--- src/rtl/sa_pkg.sv ---
// Shared definitions for the systolic-array edge feeders and PE-side blocks.
// Words are Q2.13 fixed point: 1 sign bit, 2 integer bits, 13 fraction bits.
package sa_pkg;

  typedef enum logic [1:0] {
    IDLE  = 2'd0,
    CLR   = 2'd1,
    FEED  = 2'd2,
    DRAIN = 2'd3
  } sa_state_e;

  localparam int SA_D_W    = 16;
  localparam int SA_N      = 4;
  localparam int SA_FRAC_W = 13;

endpackage

--- src/rtl/sa_skew_line.sv ---
// DEPTH-stage data+valid shift register; one per lane to build the diagonal skew.
module sa_skew_line #(
  parameter int D_W   = 16,
  parameter int DEPTH = 1
) (
  input  logic           I_CLK,
  input  logic           I_ASYN_RST,
  input  logic [D_W-1:0] I_D,
  input  logic           I_VLD,
  output logic [D_W-1:0] O_D,
  output logic           O_VLD
);

  logic [D_W-1:0]   dat_pipe [DEPTH];
  logic [DEPTH-1:0] vld_pipe;

  always_ff @(posedge I_CLK or posedge I_ASYN_RST) begin
    if (I_ASYN_RST) begin
      for (int s = 0; s < DEPTH; s++) begin
        dat_pipe[s] <= '0;
      end
      vld_pipe <= '0;
    end else begin
      dat_pipe[0] <= I_D;
      vld_pipe[0] <= I_VLD;
      for (int s = 1; s < DEPTH; s++) begin
        dat_pipe[s] <= dat_pipe[s-1];
        vld_pipe[s] <= vld_pipe[s-1];
      end
    end
  end

  assign O_D   = dat_pipe[DEPTH-1];
  assign O_VLD = vld_pipe[DEPTH-1];

endmodule

--- src/rtl/sa_skew_feeder.sv ---
// Edge injector: skews accepted N-word beats across lanes, pulses the PE
// accumulator clear before each matrix and flags completion after drain.
module sa_skew_feeder
  import sa_pkg::*;
#(
  parameter int D_W = SA_D_W,
  parameter int N   = SA_N,
  parameter int K_W = 8
) (
  input  logic           I_CLK,
  input  logic           I_ASYN_RST,
  input  logic           I_START,
  input  logic           I_VLD,
  output logic           O_RDY,
  input  logic [N*D_W-1:0] I_ROW,
  input  logic           I_LAST,
  output logic [N*D_W-1:0] O_X,
  output logic [N-1:0]   O_VLD,
  output logic           O_SA_RSTN,
  output logic           O_BUSY,
  output logic           O_DONE,
  output logic [K_W-1:0] O_BEATS
);

  localparam int CNT_W = $clog2(N);

  sa_state_e        state, state_nxt;
  logic [CNT_W-1:0] drain_cnt;
  logic [K_W-1:0]   beats;
  logic             accept;
  logic             drain_last;

  function automatic logic [K_W-1:0] sat_inc(input logic [K_W-1:0] v);
    return (v == {K_W{1'b1}}) ? v : v + K_W'(1);
  endfunction

  assign accept     = I_VLD && (state == FEED);
  assign drain_last = (drain_cnt == CNT_W'(N-1));

  always_comb begin
    state_nxt = state;
    case (state)
      IDLE:    if (I_START) state_nxt = CLR;
      CLR:     state_nxt = FEED;
      FEED:    if (accept && I_LAST) state_nxt = DRAIN;
      DRAIN:   if (drain_last) state_nxt = IDLE;
      default: state_nxt = IDLE;
    endcase
  end

  always_ff @(posedge I_CLK or posedge I_ASYN_RST) begin
    if (I_ASYN_RST) begin
      state     <= IDLE;
      drain_cnt <= '0;
      beats     <= '0;
    end else begin
      state <= state_nxt;
      // DRAIN spans N cycles so lane N-1's last word is out when DONE fires
      if (state == DRAIN) drain_cnt <= drain_cnt + CNT_W'(1);
      else                drain_cnt <= '0;
      if (state == IDLE && I_START) beats <= '0;
      else if (accept)              beats <= sat_inc(beats);
    end
  end

  assign O_RDY     = (state == FEED);
  assign O_SA_RSTN = (state != CLR);
  assign O_BUSY    = (state != IDLE);
  assign O_DONE    = (state == DRAIN) && drain_last;
  assign O_BEATS   = beats;

  // lane i: i+1 register stages; non-accepted cycles inject zero bubbles
  for (genvar i = 0; i < N; i++) begin : g_lane
    logic [D_W-1:0] lane_d;
    assign lane_d = accept ? I_ROW[i*D_W +: D_W] : '0;

    sa_skew_line #(
      .D_W  (D_W),
      .DEPTH(i + 1)
    ) u_line (
      .I_CLK     (I_CLK),
      .I_ASYN_RST(I_ASYN_RST),
      .I_D       (lane_d),
      .I_VLD     (accept),
      .O_D       (O_X[i*D_W +: D_W]),
      .O_VLD     (O_VLD[i])
    );
  end

endmodule

--- config.mk ---
export PLATFORM = ihp-sg13g2
export DESIGN_NAME = sa_skew_feeder
export DESIGN_NICKNAME = d
export VERILOG_FILES = /design/src/rtl/sa_pkg.sv /design/src/rtl/sa_skew_line.sv /design/src/rtl/sa_skew_feeder.sv
export SDC_FILE = /design/constraint.sdc
export NUM_CORES = 1
export LEC_CHECK = 0
export BUFFER_PORTS_ARGS = -buffer_cell sg13g2_buf_2
export CAP_MARGIN = 10
export CELL_PAD_IN_SITES_DETAIL_PLACEMENT = 1
export CELL_PAD_IN_SITES_GLOBAL_PLACEMENT = 1
export CORE_UTILIZATION = 30
export CTS_BUF_LIST = sg13g2_buf_4
export DETAILED_ROUTE_END_ITERATION = 10
export PLACE_DENSITY_LB_ADDON = 0.1
export SYNTH_ARGS = -nofsm -noshare
export SYNTH_HDL_FRONTEND = slang
export SYNTH_SLANG_ARGS = --single-unit
--- constraint.sdc ---
create_clock -name I_CLK -period 4.2 [get_ports I_CLK]
set_input_delay 0.84 -clock I_CLK [delete_from_list [all_inputs] [get_ports I_CLK]]
set_output_delay 0.84 -clock I_CLK [all_outputs]
set_load 0.05 [all_outputs]
**Yosys cells after proc, flatten, opt, wreduce, memory -nomap -nowiden**

Index checks and enable logic that the tools add are counted.

- Word-level logic and storage cells: 50
- Register bits: 182
- Output and inout port bits: 80
- Bits of input ports: 69

- $add $sub $neg: 2
- Equal/unequal tests: 10
- Reduce and logical (&&, ||, !) cells: 9
- Mux-type cells: 12

Operator list:

| cell | count |
|---|---|
| $mux 16 | 4 |
| $mux 8 | 3 |
| $add 8x1->8 const B | 1 |
| $eq 8x8->1 const B | 1 |
| $mux 2 | 4 |
| $pmux 2 s4 | 1 |
| $eq 2x2->1 const B | 3 |
| $ne 2x2->1 const B | 3 |
| $logic_and 1x1->1 | 4 |
| $ne 2x1->1 const B | 2 |
| $reduce_bool 2->1 | 2 |
| $reduce_and 3->1 | 1 |
| $add 2x1->2 const B | 1 |
| $eq 2x1->1 const B | 1 |
| $logic_not 2->1 | 1 |
| $reduce_and 2->1 | 1 |

**Longest topological paths before layout**

Gate-level depths: netlist of run 1.

- Word-level depth: 5
- Mapped depth: 5
- Mapped depth without buffers: 4

**By module**

From an unflattened synthesis of run 1, not the netlist that was laid out.

- Cell total of the unflattened synthesis: 359
- Area, all modules: 10,436.4 um^2

By module, submodules not included:

| module | cells each | seq. area each (um^2) | times used | area an instance (um^2) |
|---|---|---|---|---|
| sa_skew_line at g_lane[3].u_line | 85 | 3,331.2 | 1 | 3,454.6 |
| sa_skew_line at g_lane[2].u_line | 68 | 2,498.4 | 1 | 2,621.8 |
| sa_skew_line at g_lane[1].u_line | 51 | 1,665.6 | 1 | 1,789.0 |
| sa_skew_feeder | 137 | 587.9 | 1 | 1,730.9 |
| sa_skew_line at g_lane[0].u_line | 18 | 832.8 | 1 | 840.1 |

**Worst setup path after synthesis of run 1**

Ideal clock, no wire load.

- Path type: input -> register
- Start point: input port I_VLD
- End point: register beats[6], in the netlist O_BEATS[6]
- Data required time: 4,060 ps
- Setup time: 140 ps
- Cell stages on the path: 4
- Slack: 2,694 ps
- Path buffers: 0
- Data arrival time: 1,365 ps
- Path through: nand3b_1 > nor4_2 > nor2b_1 > a221oi_1

- Word-level cells in the longest chain between the ends: 3

Ends and longest elaborated chain:

| element | line | RTL |
|---|---|---|
| from (decl) | sa_skew_feeder.sv:13 | `input logic I_VLD,` |
| $logic_and 1x1->1 | sa_skew_feeder.sv:37 | `assign accept = I_VLD && (state == FEED);` |
| $reduce_bool 2->1 (no source line) | -- |  |
| $reduce_and 2->1 (no source line) | -- |  |
| to (signal assigned) | sa_skew_feeder.sv:62 | `else if (accept) beats <= sat_inc(beats);` |
| to (decl) | sa_skew_feeder.sv:29 | `logic [K_W-1:0] beats;` |

No other way between the ends.
A chain may end at the register's enable or synchronous reset.

**Worst setup path in the final report of run 1**

- Start point: register state[0]
- End point: output port O_DONE

- Word-level cells in the longest chain between the ends: 2

Ends and longest elaborated chain:

| element | line | RTL |
|---|---|---|
| from (decl) | sa_skew_feeder.sv:27 | `sa_state_e state, state_nxt;` |
| from (signal assigned) | sa_skew_feeder.sv:57 | `state <= state_nxt;` |
| $eq 2x2->1 | sa_skew_feeder.sv:69 | `assign O_DONE = (state == DRAIN) && drain_last;` |
| $logic_and 1x1->1 | sa_skew_feeder.sv:69 |  |
| to (decl) | sa_skew_feeder.sv:21 | `output logic O_DONE,` |

No other way between the ends.

==> results.ini, run 1 <==
[status]
run_status=complete, but fails checks
violations=max-fanout violations

[power_and_ir_drop]
worst_ir_drop_vdd_v=0.00219
p_leak_nw=1360
powerDensity_nw_per_um2=342

[detailed_routing]
vias_per_cell=5.20
route.antenna.remaining_nets=0
postRouteWirelength_um=16600
route.detailed.drc=0
detailedRoute.firstIterationViolations=90
dr_wl_metal4_um=9
dr_total_vias=2833
drt-metal2-wl_um=9070
routed-wl-metal3_um=7510
routedWlPerCell_um=30.4
dr.pass1.iters=4

[clock_network]
hold_buffers=0
clkSlewWorstSetupHoldPaths_ns=0.04
cts_max_level=5
numClockSinks=176
cts_root_buffer=buf_4
post-cts-setup-buffer-count=0
clock_latency_ns=0.39
tritoncts=built
clk_path_buf_depth=3
numCtsBuffers=49
cts_resized=0

[critical_path]
setup.worst_path.start_class=flip-flop
worst_ep_arrival_time_ns=1.10
worst_path_cell_trace=nand2_1 -> nor2_1 -> buf_2
rrSetupSlack_ns=2.75
worst_r2r_startpoint=state[0]
worstSetupPathType=flip-flop to primary output
end_kind=primary output
worst_r2r_path_depth=6
critical-path-max-stage-delay_ns=0.25
timing.critical_path.fanout_max=6
crit_slowest_cell=dfrbpq_1
end_of_the_worst_register_to_register_path=g_lane[2].u_line.dat_pipe[46]
worst_ep_required_ns=3.36

[timing]
final_hold_viol_count=0
fmax_mhz=516
drv_fanout=1
timing.final.crit_share=0.461
finalMaxSlewViolations=0
final.setup_skew_ns=0.00943
max_slew.worst_pin.slew_ns=0.251
period_needed_ns=1.94
final.hold.worst_slack_ns=0.192
total_negative_setup_slack_ns=0
rsz0062_at_grt=no
maxSlewHeadroom=0.900
timing.final.setup_violations=0

[layout]
multi_input_comb_area_um2=1110
area_growth_from_synthesis_to_layout_pct=18.9
layout-drive-gt1-share=0.369
layout.cell_area.non_filler_um2=12200
utilization=0.364
sequential_cell_area_um2=8620
antennaDiodeCount=0
net_count_reported_at_finish=600
num-fill-cells=2184

[global_routing]
globalRouteOverflowTotal=0
grt_use_total=0.0477
grt_max_degree=17
grt_pass1_wl_um=25300
antenna_found_initial=0
grt_pass1_vias=3362

[place]
place_hpwl_um=12200
port_buffers=148
place.gp.congestion=0.579
placedInstanceArea_um2=11400

[job]
max-cap-violations=0

[yosys]
synth-warning-count=1
synth.yosys.seq_area_share=0.843
post_synth_top_area_share=0.843
synthesis.area_per_instance_um2=28.7
synthesis.instances=356
post_synth_main_area_contributors=dfrbpq_1 (84%), and2_1 (5.8%), buf_1 (3.7%), nor2_1 (0.57%), xnor2_1 (0.57%)
netlist_area_um2=10200
synth_top_area_cell=dfrbpq_1
post_synth_num_cell_types=26
ys_seq_elements=176
synth.net_count=425

[worst_hold_path]
min_path_type=flip-flop to flip-flop
hold_path_depth=0
holdPathEnd=g_lane[2].u_line.O_D[1]
min-delay-start=g_lane[2].u_line.dat_pipe[17]

[floorplan]
dieHeight_um=220
floorplan.io_pins=149
design.die.area_um2=48300
row_count=48
tap_cells=0
die_width_um=220
floorplan.initialDensity=0.306
core_um2=33400

critical path: cells and delay by family (launching register included):
kind	cells	cell delay (ns)
buffers and inverters	1	0.19
DFF	1	0.25
and+or+nand+nor	2	0.29
cell type report:
type | count | share of cell area
Clock inverter | 16 | 0.00716
Inverter | 5 | 0.00239
Multi-Input combinational cell | 115 | 0.0911
Timing Repair Buffer | 184 | 0.132
Clock buffer | 49 | 0.0585
Sequential cell | 176 | 0.709
per-stage QoR:
stage | cells | total power (W) | worst slack (ns)
after detailed placement | 480 | 0.00338 | 1.99
after global routing | 545 | 0.00433 | 2.13
after CTS | 545 | 0.00421 | 2.24
after global placement | 480 | 0.00337 | 2.06
after floorplan | 356 | 0.00322 | 0.162
final | 545 | 0.00416 | 2.26
per-layer routing:
metal / part of all wire / GRT usage / up-vias
Metal5: 0 / 0 / -
Metal4: 0.00054 / 0 / 0
Metal3: 0.45 / 0.0786 / 2
Metal2: 0.55 / 0.116 / 1238
Metal1: - / - / 1593
sequential cells by signal, indices dropped and copies added (netlist names):
signal / flops
O_BEATS: 8
g_lane.u_line.O_D: 64
state: 2
g_lane.u_line.dat_pipe: 96
drain_cnt: 2
g_lane.u_line.vld_pipe: 4
cells by family (layout without fill, tap and decap cells):
logic type | Yosys count | in the layout | share of synthesized area
compound gates | 14 | 14 | 0.0147
xor+xnor | 6 | 6 | 0.00851
flops | 176 | 176 | 0.843
simple gates | 94 | 94 | 0.0834
mux | 1 | 1 | 0.00177
buf+inv | 65 | 254 | 0.0488
where the power goes:
group	switching [W]	total, W	internal [W]
Sequential	0.0000669	0.00276	0.00269
Clock	0.000388	0.000827	0.000438
Combinational	0.000395	0.000571	0.000176
Total	0.000849	0.00416	0.00331
how the worst max path moves through the flow:
stage                           from                       endpoint  slack, ns
after CTS                   state[0]                         O_DONE       2.24
final                       state[0]                         O_DONE       2.26
after global routing        state[0]                         O_DONE       2.13
after global placement    I_ASYN_RST  g_lane[2].u_line.dat_pipe[37]       2.06
after detailed placement  I_ASYN_RST  g_lane[2].u_line.dat_pipe[37]       1.99
after floorplan           I_ASYN_RST                     O_BEATS[0]       0.16
layout by cell type, fill, tap and decap left out, types with 3 or more instances in the layout:
cell type,instances
a21o_1,3
a21oi_1,3
and2_1,65
buf_1,35
buf_2,149
buf_4,49
dfrbpq_1,176
inv_1,20
nand2_1,7
nand3_1,6
nor2_1,8
o21ai_1,5
xnor2_1,4
cells in the mapped netlist:
master and instances:
a21o_1 3, a21oi_1 3, a21oi_2 1, a221oi_1 1, a22oi_1 1, and2_1 65, and4_1 2, buf_1 52
buf_2 6, buf_4 1, buf_8 1, dfrbpq_1 176, inv_1 4, inv_2 1, mux2_1 1, nand2_1 7
nand2b_1 2, nand3_1 6, nand3b_1 1, nor2_1 8, nor2b_1 1, nor4_2 1, o21ai_1 5, or2_1 1
xnor2_1 4, xor2_1 2
(Power assumes the default switching activity.)
==> run 2, diff against run 1 <==
clock period = 1.93 ns   (was 4.2 ns; I/O delays follow)
==> results.ini, run 2 (synthesis gave the netlist of run 1 again) <==
[power_and_ir_drop]
worst_ir_drop_vdd_v=0.00483  ; was 0.00219 V
p_leak_nw=1360  ; about the same
powerDensity_nw_per_um2=742  ; was 342 nW/um^2

[critical_path]
setup.worst_path.start_class=flip-flop  ; unchanged
worst_r2r_path_depth=5  ; was 6
end_of_the_worst_register_to_register_path=g_lane[3].u_line.dat_pipe[52]  ; was g_lane[2].u_line.dat_pipe[46]
worst_r2r_startpoint=state[0]  ; unchanged
end_kind=primary output  ; unchanged
rrSetupSlack_ns=0.67  ; was 2.75 ns
worst_ep_required_ns=1.54  ; was 3.36 ns
timing.critical_path.fanout_max=6  ; unchanged
crit_slowest_cell=nor2_1  ; was dfrbpq_1
worstSetupPathType=flip-flop to primary output  ; unchanged
worst_path_cell_trace=nor2_1 -> inv_1 -> buf_2  ; was nand2_1 -> nor2_1 -> buf_2
worst_setup_path_startpoint=state[0]  ; unchanged
crit_family=simple AND/OR/NAND/NOR gates  ; unchanged
cp.buffers_inverters=2  ; was 1
critical-path-max-stage-delay_ns=0.24  ; was 0.25 ns
worst_ep_arrival_time_ns=1.05  ; was 1.10 ns

[job]
max-cap-violations=0  ; unchanged

[place]
place_hpwl_um=12200  ; about the same
place.gp.congestion=0.554  ; was 0.579
port_buffers=148  ; unchanged

[detailed_routing]
route.detailed.drc=0  ; unchanged
postRouteWirelength_um=16700  ; was 16,600 um
dr_total_vias=2834  ; was 2,833
route.antenna.remaining_nets=0  ; unchanged
dr.pass1.iters=4  ; unchanged
routedWlPerCell_um=30.2  ; was 30.4 um
vias_per_cell=5.14  ; was 5.20
detailedRoute.firstIterationViolations=96  ; was 90

[timing]
total_negative_setup_slack_ns=0  ; unchanged
period_needed_ns=1.44
final.setup_skew_ns=0.00649  ; was 0.00943 ns
drv_fanout=1  ; unchanged
finalMaxSlewViolations=0  ; unchanged
rsz0062_at_grt=no  ; unchanged
fmax_mhz=695
max_slew.worst_pin.slew_ns=0.263  ; was 0.251 ns
maxSlewHeadroom=0.895  ; was 0.900
timing.final.setup_violations=0  ; unchanged
timing.final.crit_share=0.745
final_hold_viol_count=0  ; unchanged

[floorplan]
core_um2=33400  ; unchanged
design.die.area_um2=48300  ; unchanged
dieHeight_um=220  ; unchanged
row_count=48  ; unchanged
tap_cells=0  ; unchanged
floorplan.io_pins=149  ; unchanged
floorplan.initialDensity=0.306  ; unchanged
die_width_um=220  ; unchanged

[global_routing]
globalRouteOverflowTotal=0  ; unchanged
grt_pass1_vias=3242  ; was 3,362
grt_max_degree=17  ; unchanged
grt_pass1_wl_um=24900  ; was 25,300 um
grt_use_total=0.0473  ; was 0.0477
antenna_found_initial=0  ; unchanged

[status]
violations=max-fanout violations  ; unchanged
run_status=complete, but fails checks  ; unchanged

[worst_hold_path]
min-delay-start=I_ROW[15]  ; was g_lane[2].u_line.dat_pipe[17]
hold_path_depth=2  ; was 0
min_path_type=primary input to flip-flop  ; was flip-flop to flip-flop
holdPathEnd=g_lane[0].u_line.O_D[15]  ; was g_lane[2].u_line.O_D[1]

[clock_network]
post-cts-setup-buffer-count=0  ; unchanged
numClockSinks=176  ; unchanged
clock_latency_ns=0.38  ; was 0.39 ns
clk_path_buf_depth=3  ; unchanged
cts_resized=0  ; unchanged
numCtsBuffers=49  ; unchanged
cts_root_buffer=buf_4  ; unchanged
hold_buffers=0  ; unchanged
cts_max_level=5  ; unchanged
clkSlewWorstSetupHoldPaths_ns=0.04  ; about the same
tritoncts=built  ; unchanged

[layout]
max_flop_register=g_lane.u_line.dat_pipe  ; unchanged
net_count_reported_at_finish=606  ; was 600
antennaDiodeCount=0  ; unchanged
layout_commonest_cell=dfrbpq_1  ; unchanged
most-common-layout-cells=dfrbpq_1 (176), buf_2 (152), and2_1 (65), buf_4 (49), buf_1 (38)  ; was dfrbpq_1 (176), buf_2 (149), and2_1 (65), buf_4 (49), buf_1 (35)
utilization=0.365  ; was 0.364
area_growth_from_synthesis_to_layout_pct=19.4  ; was 18.9%
layout-drive-gt1-share=0.372  ; was 0.369
largest_reg_flops=96  ; unchanged

[run 2: cell count changes in the layout (fill, tap and decap cells not counted), sizes merged]
cell  change
buf       +6
[run 2: worst max path at each step]
stage	end	slack (ns)	cells after the start
after floorplan	O_BEATS[0]	0.57	1
after global placement	g_lane[2].u_line.dat_pipe[46]	0.50	6
after detailed placement	g_lane[0].u_line.O_D[9]	0.43	6
after CTS	O_BUSY	0.45	3
after global routing	O_BUSY	0.33	3
final	O_BUSY	0.49	3
[run 2: per-layer routing]
layer	vias to the layer above	track usage	wire length, um
Metal2	1231	0.112	9060
Metal4	0	0	1
Metal5	-	0	0
Metal3	2	0.0801	7600
Metal1	1601	-	-
[run 2: cell type report]
type	count	area, um^2
Clock buffer	49	711
Clock inverter	16	87.1
Fill cell	2177	21200
Inverter	5	34.5
Multi-Input combinational cell	115	1110
Sequential cell	176	8620
Timing Repair Buffer	190	1650
[run 2: per-stage QoR]
step / area, um^2 / instances / setup WS (ns) / hold WS, ns / total power (W)
floorplan: 10200 / 356 / 0.566 / 0.184 / 0.00697
global placement: 11400 / 486 / 0.504 / 0.184 / 0.00733
detailed placement: 11400 / 486 / 0.429 / 0.185 / 0.00735
CTS: 12200 / 551 / 0.449 / 0.108 / 0.00919
global route: 12200 / 551 / 0.327 / 0.0864 / 0.00944
finish: 12200 / 551 / 0.492 / 0.148 / 0.00907
[run 2: power by group]
| group | total (W) | internal (W) | switching [W] |
|---|---|---|---|
| sequential | 0.00600 | 0.00586 | 0.000142 |
| combinational | 0.00125 | 0.000388 | 0.000859 |
| clock | 0.00182 | 0.000953 | 0.000866 |
[run 2: worst register-to-register path, delay by kind of cell, from the launching register on]
family / cells / stage delay [ns]
buffers and inverters: 3 / 0.54
AND/OR/NAND/NOR: 2 / 0.38
flip-flops: 1 / 0.22
==> run 3, diff against run 2 <==
clock period = 1.5 ns   (was 1.93 ns; I/O delays follow)
==> results.ini, run 3 (synthesis gave the netlist of run 1 again) <==
[layout]
fin_cells=593  ; was 551
largest_reg_flops=96  ; unchanged
layout_commonest_cell=dfrbpq_1  ; unchanged
max_flop_register=g_lane.u_line.dat_pipe  ; unchanged
layout.cell_area.non_filler_um2=12800  ; was 12,200 um^2
utilization=0.383  ; was 0.365
most-common-layout-cells=dfrbpq_1 (176), buf_2 (155), and2_1 (65), buf_4 (49), buf_1 (45)  ; was dfrbpq_1 (176), buf_2 (152), and2_1 (65), buf_4 (49), buf_1 (38)
layout-drive-gt1-share=0.351  ; was 0.372
area_growth_from_synthesis_to_layout_pct=25.3  ; was 19.4%
antennaDiodeCount=0  ; unchanged
net_count_reported_at_finish=648  ; was 606

[detailed_routing]
postRouteWirelength_um=16700  ; about the same
dr_total_vias=2973  ; was 2,834
route.detailed.drc=0  ; unchanged
vias_per_cell=5.01  ; was 5.14
routedWlPerCell_um=28.1  ; was 30.2 um
dr.pass1.iters=4  ; unchanged
route.antenna.remaining_nets=0  ; unchanged
detailedRoute.firstIterationViolations=85  ; was 96

[job]
max-cap-violations=0  ; unchanged

[timing]
finalMaxSlewViolations=0  ; unchanged
period_needed_ns=1.35
rsz0062_at_grt=no  ; unchanged
max_slew.worst_pin.slew_ns=0.245  ; was 0.263 ns
timing.final.crit_share=0.899
layout_setup_ws_ns=0.152  ; was 0.492 ns
total_negative_setup_slack_ns=0  ; unchanged
final_hold_viol_count=0  ; unchanged
timing.final.setup_violations=0  ; unchanged
maxSlewHeadroom=0.902  ; was 0.895
fmax_mhz=742
drv_fanout=1  ; unchanged
final.setup_skew_ns=0.00762  ; was 0.00649 ns

[critical_path]
rrSetupSlack_ns=0.41  ; was 0.67 ns
crit_slowest_cell=nor2_1  ; unchanged
timing.critical_path.fanout_max=6  ; unchanged
worstSetupPathType=flip-flop to primary output  ; unchanged
cp.buffers_inverters=2  ; unchanged
worst_path_cell_trace=nor2_1 -> inv_1 -> buf_2  ; unchanged
setup.worst_path.start_class=flip-flop  ; unchanged
worst_ep_required_ns=1.20  ; was 1.54 ns
worst_ep_arrival_time_ns=1.05  ; about the same
end_kind=primary output  ; unchanged
crit_family=simple AND/OR/NAND/NOR gates  ; unchanged
critical-path-max-stage-delay_ns=0.23  ; was 0.24 ns

[power_and_ir_drop]
combPwrFrac=0.145  ; was 0.138
switchingPower_w=0.00239  ; was 0.00187 W
power_switching_share=0.204  ; was 0.206
clock_power_share=0.197  ; was 0.201
power_frac_seq=0.658  ; was 0.662
powerDensity_nw_per_um2=915  ; was 742 nW/um^2
cell_internal_pwr_w=0.00933  ; was 0.00720 W
worst_ir_drop_vdd_v=0.00721  ; was 0.00483 V
p_leak_nw=1330  ; was 1360 nW

[global_routing]
globalRouteOverflowTotal=0  ; unchanged
metal3_usage=0.0767  ; was 0.0801
antenna_found_initial=0  ; unchanged
grt_use_total=0.0466  ; was 0.0473
grt_max_degree=17  ; unchanged
grt_util_metal2=0.113  ; was 0.112
grt_pass1_wl_um=24600  ; was 24,900 um
gr-max-usage-layer=Metal2  ; unchanged
grt_pass1_vias=3358  ; was 3,242
use_metal4=0  ; unchanged

[clock_network]
clkSlewWorstSetupHoldPaths_ns=0.04  ; about the same
cts_resized=0  ; unchanged
numClockSinks=176  ; unchanged
clock_latency_ns=0.39  ; was 0.38 ns
cts_max_level=5  ; unchanged
post-cts-setup-buffer-count=0  ; unchanged
clk_path_buf_depth=3  ; unchanged
numCtsBuffers=49  ; unchanged
tritoncts=built  ; unchanged
hold_buffers=0  ; unchanged
cts_root_buffer=buf_4  ; unchanged

[floorplan]
core_um2=33400  ; unchanged
tap_cells=0  ; unchanged
row_count=48  ; unchanged
dieHeight_um=220  ; unchanged
floorplan.io_pins=149  ; unchanged
design.die.area_um2=48300  ; unchanged
die_width_um=220  ; unchanged
floorplan.initialDensity=0.306  ; unchanged

[place]
place.gp.congestion=0.574  ; was 0.554
placedInstanceArea_um2=11500  ; was 11,400 um^2
detailedPlace.worstSlack_ns=0.233  ; was 0.429 ns
place_hpwl_um=11900  ; was 12,200 um
place.detailed.instances=496  ; was 486
port_buffers=148  ; unchanged

[worst_hold_path]
min_path_type=primary input to flip-flop  ; unchanged

[status]
run_status=complete, but fails checks  ; unchanged
violations=max-fanout violations  ; unchanged

[run 3: cell types whose count changed in the layout (fill, tap and decap cells not counted)]
cell	delta
buf_1	+7
dlygate4sd3_1	+32
buf_2	+3
[run 3: layout make-up]
cell class,instances,area (um^2)
inverters,5,34.5
clock buffers,49,711
multi-input cells,115,1110
clock inverters,16,87.1
fillers,2152,20600
flip-flops and latches,176,8620
repair buffers,232,2260
[run 3: worst paths after layout]
kind                                          startpoint                             to  cells past startpoint
max                                             state[0]                         O_BUSY                      3
min                                            I_ROW[25]  g_lane[1].u_line.dat_pipe[25]                      2
max reg2reg                                     state[0]        g_lane[0].u_line.O_D[7]                      6
min reg2reg                g_lane[1].u_line.dat_pipe[29]       g_lane[1].u_line.O_D[13]                      0
max in group asynchronous                     I_ASYN_RST        g_lane[2].u_line.O_D[5]                      4
min in group asynchronous                     I_ASYN_RST       g_lane[2].u_line.O_D[15]                      2
[run 3: layer usage]
| metal | part of all wire | routed length, um |
|---|---|---|
| Metal4 | 0.0046 | 76 |
| Metal5 | 0 | 0 |
| Metal2 | 0.56 | 9300 |
| Metal3 | 0.44 | 7310 |
[run 3: worst register-to-register path, delay by kind of cell (launching register included)]
family	cells	stage delay [ns]
AND/OR/NAND/NOR	2	0.24
buffers and inverters	4	0.52
flip-flops	1	0.22
[run 3: power groups by stage]
stage | registers (W) | clock network, W | logic [W]
after global placement | 0.00779 | 0 | 0.00166
after detailed placement | 0.00780 | 0 | 0.00168
final | 0.00772 | 0.00231 | 0.00170
after floorplan | 0.00795 | 0 | 0.00102
after global routing | 0.00777 | 0.00261 | 0.00183
after CTS | 0.00773 | 0.00241 | 0.00168
[run 3: per-stage QoR]
step | hold slack [ns] | power (W)
final | 0.0548 | 0.0117
after CTS | 0.0215 | 0.0118
after global routing | 0.000415 | 0.0122
after detailed placement | 0.185 | 0.00949
after floorplan | 0.184 | 0.00897
after global placement | 0.184 | 0.00945
